[config.mk]
export PLATFORM = ihp-sg13g2
export DESIGN_NAME = branch_predictor
export DESIGN_NICKNAME = d
export VERILOG_FILES = /design/src/rtl/branch_predictor_pkg.sv /design/src/rtl/branch_predictor_sat_counter2.sv /design/src/rtl/branch_predictor.sv
export SDC_FILE = /design/constraint.sdc
export NUM_CORES = 1
export LEC_CHECK = 0
export BUFFER_PORTS_ARGS = -buffer_cell sg13g2_buf_2
export CAP_MARGIN = 15
export CORE_MARGIN = 30
export CORE_UTILIZATION = 40
export CTS_CLUSTER_DIAMETER = 120
export DETAILED_ROUTE_END_ITERATION = 8
export GPL_TIMING_DRIVEN = 0
export PLACE_DENSITY = 0.69
export SETUP_SLACK_MARGIN = 0.4
export SLEW_MARGIN = 20
export SYNTH_ARGS = -nofsm -noshare
export SYNTH_HDL_FRONTEND = slang
export SYNTH_SLANG_ARGS = --single-unit
[constraint.sdc]
create_clock -name clk -period 2.9 [get_ports clk]
set_input_delay 0 -clock clk [delete_from_list [all_inputs] [get_ports clk]]
set_output_delay 0 -clock clk [all_outputs]
set_load 0.01 [all_outputs]
[src/rtl/branch_predictor_pkg.sv]
// rtl/branch_predictor_pkg.sv - shared types and defaults for the branch predictor
package branch_predictor_pkg;

   typedef enum logic [1:0] {
      SNT = 2'b00,
      WNT = 2'b01,
      WT  = 2'b10,
      STT = 2'b11
   } bht_state_t;

   localparam bht_state_t BHT_INIT    = WNT;
   localparam int         BHT_ENTRIES = 32;

endpackage

[src/rtl/branch_predictor_sat_counter2.sv]
// rtl/branch_predictor_sat_counter2.sv - 2-bit saturating counter next-state function
module sat_counter2
   import branch_predictor_pkg::*;
(
   input  bht_state_t state,
   input  logic       taken,
   output bht_state_t next_state
);

   always_comb begin
      next_state = state;
      unique case (state)
         SNT: next_state = taken ? WNT : SNT;
         WNT: next_state = taken ? WT  : SNT;
         WT:  next_state = taken ? STT : WNT;
         STT: next_state = taken ? STT : WT;
         default: next_state = state;
      endcase
   end

endmodule

[src/rtl/branch_predictor.sv]
// rtl/branch_predictor.sv - untagged 2-bit BHT with EX-stage training and miss redirect
module branch_predictor
   import branch_predictor_pkg::*;
#(
   parameter int ENTRIES = BHT_ENTRIES,
   parameter int IDX_WID = $clog2(ENTRIES)
) (
   input  logic        clk,
   input  logic        rst_n,
   input  logic [31:0] ID_pc,
   input  logic        ID_is_branch,
   output logic        predict_taken,
   input  logic        old_branch,
   input  logic        branch_result,
   input  logic        old_predict,
   input  logic [31:0] old_pc,
   input  logic [31:0] EX_target,
   input  logic        EX_stall,
   output logic        mispredict,
   output logic [31:0] redirect_pc,
   output logic [31:0] branch_cnt,
   output logic [31:0] miss_cnt
);

   bht_state_t         bht [ENTRIES];
   bht_state_t         rd_state;
   bht_state_t         wr_next;
   logic [1:0]         rd_bits;
   logic [IDX_WID-1:0] rd_idx;
   logic [IDX_WID-1:0] wr_idx;
   logic               upd;
   logic               unused_pc_bits;

   assign rd_idx = ID_pc[IDX_WID+1:2];
   assign wr_idx = old_pc[IDX_WID+1:2];
   assign unused_pc_bits = ^{ID_pc[31:IDX_WID+2], ID_pc[1:0]};

   // Read is the registered table value; a same-cycle write is not bypassed.
   assign rd_state      = bht[rd_idx];
   assign rd_bits       = rd_state;
   assign predict_taken = ID_is_branch & rd_bits[1];

   assign upd         = old_branch & ~EX_stall;
   assign mispredict  = upd & (branch_result ^ old_predict);
   assign redirect_pc = mispredict ? (branch_result ? EX_target : old_pc + 32'd4) : 32'd0;

   sat_counter2 u_sat_counter2 (
      .state      (bht[wr_idx]),
      .taken      (branch_result),
      .next_state (wr_next)
   );

   always_ff @(posedge clk) begin
      if (!rst_n) begin
         for (int i = 0; i < ENTRIES; i++) begin
            bht[i] <= BHT_INIT;
         end
         branch_cnt <= 32'd0;
         miss_cnt   <= 32'd0;
      end else if (upd) begin
         bht[wr_idx] <= wr_next;
         if (branch_cnt != 32'hFFFF_FFFF) begin
            branch_cnt <= branch_cnt + 32'd1;
         end
         if (mispredict && miss_cnt != 32'hFFFF_FFFF) begin
            miss_cnt <= miss_cnt + 32'd1;
         end
      end
   end

endmodule

==> run_results.csv, run 1 <==
group,metric,value,unit
timing,max-slew-margin-rel,0.676,
timing,drv_fanout,1,
place,dp_hpwl,31500,um
cts,cts-root-buf,"buf_8",
worst_setup_path,cpPeakStageDelay,390,ps
global_route,grt_max_degree,17,
logic_synthesis,mappedNetlistArea,14500,sq um
floorplanning,die_h,250,um
worst_setup_path,required,2900,ps
cts,ctsResizeCount,0,
floorplanning,nWellTaps,0,
timing,fmax,0.436,GHz
min_path,hold_path.class,"input port to flip-flop",
finish,area_growth,29.6,%
pwr,p_leak,1170,nW
global_route,grt_first_pass_wirelength,57000,um
pwr,total_power,4.99,mW
floorplanning,chipWidth,250,um
logic_synthesis,yosysSeqAreaShare,0.434,
pwr,p_switching,890,uW
timing,fin_crit_sh,0.791,
timing,maxSlewViolCount,0,
logic_synthesis,synth_area_leaders,"dfrbpq_1, nor2_1, nand3_1",
place,io_buffers,163,
drt,drc,0,
cts,cts_buffers,49,
floorplanning,boundaryPins,201,
finish,fill_cells,2054,
place,placedInstanceArea,17200,sq um
worst_setup_path,path_max_fanout,8,
drt,vias,7678,
timing,tns,0,ps
floorplanning,design.core.area,35800,sq um
global_route,overflow,0,
finish,final_nets,1415,
drt,antenna_left,0,
place,dp_slack,374,ps
pwr,internal-power,4.10,mW
min_path,whs_path_depth,4,
floorplanning,initial_core_util,0.404,
logic_synthesis,yosysTopAreaCellShare,0.434,
pwr,swShare,0.178,
logic_synthesis,ys_warn_count,1,
drt,route.metal4.wl,985,um
place,place.gp.congestion,0.624,
worst_setup_path,cp_cell_sequence,"buf_8 > buf_16 > buf_1 > buf_16 > buf_1 > and4_1 > nand4_1 > nor4_2 > nand3_1 > nor2_2 > xnor2_1 > a21oi_1 > buf_2",
job,drv_cap,0,
pwr,p_comb_frac,0.069,
logic_synthesis,synth_cell_type_count,36,
cts,cts.sinks,128,
drt,wl_per_cell,29.6,um
cts,cts_tree,"built",
drt,drt-metal2-wl,18300,um
finish,design_area,18700,sq um
timing,setup_ws,607,ps
pwr,power_density,266,nW/um^2
worst_setup_path,crit_type,"input port to output pin",
drt,drtPass1Iterations,5,
cts,cts.path.max_buffers,3,
drt,dr_wl_metal3,19400,um
finish,antenna_cells,0,
timing,setup_viol,0,
run_status,failed_checks,"max-fanout violations",
global_route,grt_use_total,0.0801,
cts,clock_latency,370,ps
run_status,status,"finished with violations",
logic_synthesis,ys_seq_elements,128,
logic_synthesis,synth_largest_area_cell,"dfrbpq_1",
drt,drt-vias-per-instance,5.86,
pwr,power_frac_seq,0.469,
floorplanning,rows,50,
worst_setup_path,worstSetupStartpointType,"input port",
worst_setup_path,arrival,2290,ps
timing,skew,8.32,ps
cts,cts-htree-levels,5,
timing,rsz0062_at_grt,"false",
pwr,ir_drop,4.82,mV
cts,clk_pin_slew,20,ps
place,place_inst,1259,
worst_setup_path,crit_path_end_kind,"output pin",
timing,worst_pin_slew,811,ps
drt,drt_wl_total,38800,um
finish,fin_cells,1310,
worst_setup_path,cp_slowest_cell,"nor4_2",
pwr,clkPwrFrac,0.462,
worst_setup_path,r2r_cells,11,
logic_synthesis,synthCells,922,
drt,drt_iter0_drc,467,
timing,final_hold_viol_count,0,
global_route,grt_antenna_before_repair,0,
floorplanning,die_area,62600,sq um
finish,drive_gt1_frac,0.185,
logic_synthesis,postSynthAreaPerCell,15.7,sq um
global_route,grt_pass1_vias,7838,
timing,min_period,2290,ps
layout by cell type (no fill, tap or decap), types with 41 or more instances in the layout:
master,synthesis,layout
nand3_1,87,87
buf_2,13,176
a21oi_1,77,77
o21ai_1,52,52
dfrbpq_1,128,128
nand2_1,67,67
tiehi,1,128
nor2_1,123,123
buf_1,49,96
xor2_1,41,41
logic make-up after synthesis:
family                 count (synthesis)  share of synthesized area
AND/OR/NAND/NOR                      410                      0.250
AO/OA/AOI/OAI                        171                      0.114
flip-flops                           128                      0.434
buffers and inverters                 93                     0.0563
XOR/XNOR                              79                     0.0793
multiplexers                          40                     0.0667
other                                  1                   0.000502
routing by layer:
layer   vias to the layer above  track usage  part of all wire
Metal1                     3993            -                 -
Metal2                     3514        0.179              0.47
Metal3                      169        0.142              0.50
Metal4                        2      0.00202             0.025
Metal5                        -            0           0.00041
state kept, by name, summed over array words and instances, names as in the netlist:
register and flops:
miss_cnt 32, branch_cnt 32, bht 64
worst paths after layout:
| kind | end | from | slack [ps] |
|---|---|---|---|
| max reg2reg | bht[30][1]$_SDFFCE_PN0P_ | bht[2][1]$_SDFFCE_PN0P_ | 1100 |
| min reg2reg | bht[16][1]$_SDFFCE_PN0P_ | bht[16][1]$_SDFFCE_PN0P_ | 300 |
| max | redirect_pc[28] | old_pc[3] | 610 |
| min | bht[31][0]$_SDFFCE_PN1P_ | branch_result | 10 |
cell type report:
class	instances	area, sq um	share of cell area
inverter	22	122	0.00649
buffer	71	693	0.0370
tie	128	929	0.0496
multi-input combinational	700	7370	0.393
sequential	128	6270	0.335
timing repair buffer	212	1850	0.0988
clock buffer	49	1500	0.0802
worst max-delay path, delay by kind of cell:
family,cells,cell delay [ps]
simple gates,5,1150
xor+xnor,1,110
compound gates,1,90
buf+inv,6,940
metrics by stage:
| step | utilization | hold WS (ps) |
|---|---|---|
| 4_1_cts | 0.523 | 3.14 |
| 2_1_floorplan | - | 70.7 |
| 5_1_grt | 0.523 | 14.0 |
| 6_report | 0.523 | 9.52 |
| 3_5_place_dp | 0.480 | 200 |
| 3_3_place_gp | 0.471 | 199 |
repair_timing:
action / CTS / global route
endpoints found under the setup margin: 0 / 0
endpoints found under the hold margin: 2 / 0
hold buffers: 2 / 0
setup buffers: 0 / 0
cells in the mapped netlist (all sizes together):
cell / instances
nand3: 87
xor2: 41
dfrbpq: 128
and2: 29
nor2: 124
nand4: 30
and4: 11
nor4: 4
xnor2: 38
or2: 8
mux2: 28
a21oi: 77
nor2b: 7
tiehi: 1
or4: 2
and3: 14
nand3b: 1
mux4: 12
a22oi: 36
a221oi: 3
a21o: 3
nand2: 67
buf: 71
nand2b: 4
inv: 22
nor3: 21
or3: 1
o21ai: 52
power groups by stage:
stage | clock network (mW) | registers [mW] | logic (mW)
2_1_floorplan | 0 | 2.36 | 0.196
3_3_place_gp | 0 | 2.36 | 0.310
3_5_place_dp | 0 | 2.36 | 0.336
4_1_cts | 2.32 | 2.34 | 0.338
5_1_grt | 2.41 | 2.34 | 0.371
6_report | 2.31 | 2.34 | 0.345
(Power assumes the default switching activity.)
==> inputs of run 2 (changes only) <==
Settings changed: PLACE_DENSITY 0.69 to 0.72.
Clock period 2.9 ns to 1.9 ns, I/O delays scaled along.
==> run_results.csv, run 2 (synthesized netlist as in run 1, its figures left out) <==
group,metric,value,unit
place,placedInstanceArea,17200,sq um
finish,largest_reg_flops,64,
floorplanning,rows,50,
floorplanning,boundaryPins,201,
cts,clk_pin_slew,20,ps
place,dp_hpwl,30900,um
floorplanning,initial_core_util,0.404,
drt,vias,8260,
timing,drv_fanout,1,
worst_setup_path,path_max_fanout,8,
global_route,grt_max_degree,17,
timing,hold_slack,21.6,ps
pwr,ir_drop,6.38,mV
worst_setup_path,cpPeakStageDelay,210,ps
place,io_buffers,163,
worst_setup_path,required,2140,ps
worst_setup_path,crit_path_end_kind,"flip-flop",
pwr,swShare,0.179,
pwr,clkPwrFrac,0.449,
finish,final_nets,1478,
global_route,grt_antenna_before_repair,0,
timing,rsz0062_at_grt,"true",
pwr,p_comb_frac,0.094,
cts,cts_buffers,49,
pwr,p_leak,1130,nW
timing,min_period,1580,ps
drt,drt_iter0_drc,513,
pwr,power_frac_seq,0.457,
global_route,grt_first_pass_wirelength,58200,um
timing,maxSlewViolCount,0,
drt,antenna_left,0,
floorplanning,design.core.area,35800,sq um
floorplanning,die_h,250,um
drt,drt-vias-per-instance,6.02,
finish,design_area,20200,sq um
worst_setup_path,cpMostUsedCell,"buf_2",
run_status,failed_checks,"max-fanout violations",
cts,clock_latency,370,ps
worst_setup_path,crit_type,"flip-flop to flip-flop",
global_route,grt_pass1_vias,8119,
pwr,internal-power,6.43,mW
min_path,hold_path.class,"input port to flip-flop",
place,place.gp.congestion,0.622,
finish,area_growth,39.5,%
cts,cts-htree-levels,5,
timing,worst_pin_slew,512,ps
worst_setup_path,cp_cell_sequence,"mux2_1 > nand3_1 > nand3_1 > a221oi_1 > nand4_1 > buf_2 > o21ai_1 > buf_2 > buf_2 > buf_8 > buf_16 > o21ai_1",
drt,route.metal4.wl,1930,um
cts,cts.path.max_buffers,3,
worst_setup_path,arrival,1810,ps
worst_setup_path,worstSetupStartpointType,"flip-flop",
cts,cts.sinks,128,
cts,cts_hold_buf,0,
drt,drtPass1Iterations,5,
drt,wl_per_cell,29.7,um
floorplanning,chipWidth,250,um
pwr,power_density,388,nW/um^2
timing,fin_crit_sh,0.830,
finish,final_cell_mix,"buf_2, tiehi, nor2_1",
worst_setup_path,crit_family,"buffers and inverters",
global_route,overflow,0,
finish,top_register,"bht",
drt,drt_wl_total,40800,um
finish,antenna_cells,0,
timing,final_hold_viol_count,0,
finish,drive_gt1_frac,0.243,
worst_setup_path,crit_buf_inv,5,
timing,fmax,0.634,GHz
run_status,status,"finished with violations",
worst_setup_path,cp_slowest_cell,"dfrbpq_1",
drt,drt-metal2-wl,19500,um
cts,cts-root-buf,"buf_8",
finish,reg_top3,"bht: 64 flops, branch_cnt: 32 flops, miss_cnt: 32 flops",
cts,cts_tree,"built",
finish,layout_commonest_cell,"buf_2",
drt,dr_wl_metal3,19300,um
floorplanning,nWellTaps,0,
global_route,grt_use_total,0.0812,
floorplanning,die_area,62600,sq um
timing,setup_viol,0,
job,drv_cap,0,
timing,skew,5.62,ps
timing,max-slew-margin-rel,0.796,
pwr,p_switching,1.40,mW
drt,drc,0,
[run 2: worst paths after layout]
path | from | to | slack [ps] | cells past startpoint
worst max register to register | bht[23][1]$_SDFFCE_PN0P_ | bht[8][1]$_SDFFCE_PN0P_ | 320 | 12
worst min-delay path | old_pc[4] | bht[29][1]$_SDFFCE_PN0P_ | 20 | 4
worst min register to register | bht[25][1]$_SDFFCE_PN0P_ | bht[25][1]$_SDFFCE_PN0P_ | 300 | 2
worst max-delay path | bht[23][1]$_SDFFCE_PN0P_ | bht[8][1]$_SDFFCE_PN0P_ | 320 | 12
[run 2: final cells by class]
class / instances / area [sq um]
Timing Repair Buffer: 275 / 2910
Sequential cell: 128 / 6310
Buffer: 71 / 927
Fill cell: 1916 / 15700
Tie cell: 128 / 929
Multi-Input combinational cell: 700 / 7470
Inverter: 22 / 122
Clock buffer: 49 / 1500
[run 2: worst reg2reg max path, stage delays in order, from the launching register on]
cell,delay [ps]
dfrbpq_1,210
mux2_1,150
nand3_1,50
nand3_1,90
a221oi_1,160
nand4_1,120
buf_2,120
o21ai_1,110
buf_2,140
buf_2,100
buf_8,80
buf_16,70
o21ai_1,60
[run 2: power groups by stage]
stage	Sequential [mW]	Combinational (mW)	Clock, mW
detailed placement	3.60	0.509	0
global route	3.58	0.773	3.67
CTS	3.58	0.632	3.53
floorplan	3.60	0.299	0
global placement	3.60	0.473	0
finish	3.58	0.735	3.52
[run 2: layer usage]
layer / track usage / part of all wire / vias up
Metal3: 0.140 / 0.47 / 335
Metal5: 0 / 0.0011 / -
Metal1: - / - / 4122
Metal4: 0.000974 / 0.047 / 4
Metal2: 0.188 / 0.48 / 3799
[run 2: stage by stage]
stage	power (mW)	setup TNS, ps	utilization	instances	setup slack [ps]
floorplan	3.90	0	-	1049	416
global placement	4.07	-931	0.471	1212	-214
detailed placement	4.11	-32060	0.480	1259	-570
CTS	7.73	0	0.544	1349	365
global route	8.02	0	0.563	1373	270
finish	7.84	0	0.563	1373	324
[run 2: what timing repair did]
item | CTS | global route
setup buffers | 41 | 24
pin swaps | 27 | 40
gates resized for setup | 74 | 71
endpoints found under the setup margin | 133 | 136
==> inputs of run 3 (changes only) <==
Settings changed: ABC_AREA from default to 1, PLACE_DENSITY 0.72 to 0.7.
Clock period 1.9 ns to 1.65 ns, I/O delays scaled along.
==> run_results.csv, run 3 <==
group,metric,value,unit
run_status,status,"finished with violations",
run_status,failed_checks,"max-fanout violations, negative setup slack",
worst_setup_path,cpMostUsedCell,"buf_1",
pwr,p_leak,899,nW
cts,clk_pin_slew,30,ps
timing,final_hold_viol_count,0,
global_route,grt_pass1_vias,9071,
worst_setup_path,worstSetupStartpointType,"flip-flop",
logic_synthesis,synth_largest_area_cell,"dfrbpq_1",
drt,drt-vias-per-instance,5.72,
timing,maxSlewViolCount,0,
drt,antenna_left,0,
worst_setup_path,arrival,3140,ps
pwr,power_density,399,nW/um^2
timing,setup_viol,76,
floorplanning,rows,49,
worst_setup_path,crit_path_end_kind,"flip-flop",
drt,dr_wl_metal3,17600,um
logic_synthesis,synth_cell_type_count,28,
drt,drt_wl_total,48100,um
place,placedInstanceArea,17000,sq um
logic_synthesis,synth_area_leaders,"dfrbpq_1, nor2_1, inv_1",
floorplanning,boundaryPins,201,
timing,fmax,0.345,GHz
logic_synthesis,yosys-top-cells-count,"inv_1, nor2_1, dfrbpq_1, nand2_1, a21oi_1",
min_path,hold_path.class,"input port to flip-flop",
worst_setup_path,cp_slowest_cell,"dfrbpq_2",
drt,wl_per_cell,27.2,um
worst_setup_path,crit_buf_inv,20,
place,dp_slack,-1320,ps
finish,layout_commonest_cell,"buf_1",
finish,reg_top3,"bht: 64 flops, branch_cnt: 32 flops, miss_cnt: 32 flops",
logic_synthesis,yosysMostFrequentCell,"inv_1",
timing,drv_fanout,1,
global_route,grt_antenna_before_repair,0,
timing,skew,11.5,ps
logic_synthesis,yosysTopAreaCellShare,0.454,
cts,cts_tree,"built",
floorplanning,die_h,246,um
worst_setup_path,rrSetupSlack,-1250,ps
global_route,overflow,0,
worst_setup_path,crit_type,"flip-flop to flip-flop",
global_route,grt_first_pass_wirelength,64900,um
logic_synthesis,yosysSeqAreaShare,0.454,
logic_synthesis,postSynthAreaPerCell,13.5,sq um
floorplanning,design.core.area,34300,sq um
logic_synthesis,synthCells,1023,
timing,worst_pin_slew,429,ps
worst_setup_path,cp_num_cells,30,
drt,drc,0,
finish,drive_gt1_frac,0.327,
worst_setup_path,crit_family,"buffers and inverters",
timing,tns,-50770,ps
place,place.gp.congestion,0.540,
place,place_inst,1357,
place,dp_hpwl,29100,um
cts,cts-htree-levels,5,
finish,largest_reg_flops,64,
logic_synthesis,mappedNetlistArea,13800,sq um
finish,fin_cells,1766,
timing,max-slew-margin-rel,0.829,
worst_setup_path,r2r_end,"branch_cnt[15]$_SDFFE_PN0P_",
finish,antenna_cells,0,
timing,min_period,2900,ps
logic_synthesis,ys_warn_count,1,
timing,fin_crit_sh,1.76,
drt,vias,10094,
cts,cts-root-buf,"buf_8",
finish,area_growth,66.8,%
floorplanning,nWellTaps,0,
worst_setup_path,cpPeakStageDelay,190,ps
drt,drt_iter0_drc,805,
cts,clock_latency,380,ps
worst_setup_path,required,1900,ps
finish,utilization,0.672,
timing,rsz0062_at_grt,"true",
cts,cts.path.max_buffers,3,
drt,route.metal4.wl,4530,um
job,drv_cap,0,
drt,top_layer_used,"Metal5",
global_route,grt_max_degree,17,
logic_synthesis,synth-main-ff-cell,"dfrbpq_1",
pwr,ir_drop,6.36,mV
finish,final_cell_mix,"buf_1, buf_2, inv_1",
drt,drtPass1Iterations,5,
floorplanning,initial_core_util,0.403,
timing,setup_ws,-1250,ps
drt,drt-metal2-wl,25900,um
finish,final_nets,1868,
global_route,grt_use_total,0.0930,
finish,top_register,"bht",
logic_synthesis,ys_seq_elements,128,
cts,cts.sinks,128,
floorplanning,chipWidth,246,um
finish,fill_cells,1642,
timing,hold_slack,12.2,ps
pwr,total_power,9.19,mW
worst_setup_path,crit_start,"branch_cnt[0]$_SDFFE_PN0P_",
worst_setup_path,endpoint,"branch_cnt[15]$_SDFFE_PN0P_",
floorplanning,die_area,60400,sq um
worst_setup_path,r2r_cells,30,
place,io_buffers,166,
cts,cts_buffers,49,
worst_setup_path,path_max_fanout,2,
finish,design_area,23100,sq um
worst_setup_path,timing.rr.start,"branch_cnt[0]$_SDFFE_PN0P_",
[run 3: cell count changes after synthesis, moves of 17 or more]
cell and change:
a22oi_1 +30, xor2_1 -38, and2_1 -25, inv_1 +138
o21ai_1 +33, nor3_1 +37, mux2_1 -28, nand2_1 +22
nand4_1 -17, nand2b_1 +24, nand3_1 -54
[run 3: layer usage]
metal,vias to the layer above,track usage
Metal1,4855,-
Metal2,4632,0.242
Metal3,601,0.129
Metal4,6,0.0147
Metal5,-,0
[run 3: layout make-up]
cell class                      instances  area [sq um]  share of cell area
Sequential cell                       128          6320               0.274
Clock buffer                           52          1530              0.0662
Buffer                                 48           809              0.0351
Timing Repair Buffer                  564          5420               0.235
Inverter                              159           909              0.0394
Multi-Input combinational cell        687          7140               0.310
Tie cell                              128           929              0.0403
[run 3: cells by family (layout without fill, tap and decap cells)]
family | count (synthesis) | count (layout) | share of synthesized area
DFF | 128 | 128 | 0.454
buffers and inverters | 207 | 823 | 0.0894
AOI/OAI and AO/OA | 245 | 245 | 0.172
other | 1 | 128 | 0.000525
xor gates and xnor gates | 34 | 34 | 0.0357
and+or+nand+nor | 408 | 408 | 0.249
[run 3: what timing repair did]
action	4_1_cts	5_1_grt
hold buffers	1	0
setup buffers	233	123
pin swaps	55	108
cloned	0	0
endpoints found under the setup margin	151	159
gates resized for setup	96	223
endpoints found under the hold margin	4	0
[run 3: worst min path at each step]
stage / start / to / slack (ps) / cells past startpoint
final: EX_stall / branch_cnt[30]$_SDFFE_PN0P_ / 10 / 5
after global routing: old_pc[4] / bht[0][1]$_SDFFCE_PN0P_ / 40 / 6
after floorplan: ID_is_branch / predict_taken / 70 / 2
after detailed placement: ID_is_branch / predict_taken / 210 / 4
after global placement: ID_is_branch / predict_taken / 200 / 4
after CTS: EX_stall / branch_cnt[30]$_SDFFE_PN0P_ / 0.8 / 5
[run 3: worst register-to-register path: cells and delay by family, from the launching register on]
| kind | cells | stage delay, ps |
|---|---|---|
| buffers and inverters | 20 | 1430 |
| and+or+nand+nor | 8 | 970 |
| DFF | 1 | 190 |
| xor gates and xnor gates | 1 | 100 |
| AOI/OAI and AO/OA | 1 | 70 |
[run 3: power by group]
| group | switching, mW | internal [mW] | total (mW) |
|---|---|---|---|
| logic | 0.470 | 0.432 | 0.902 |
| clock network | 1.21 | 2.89 | 4.11 |
| registers | 0.0293 | 4.15 | 4.18 |
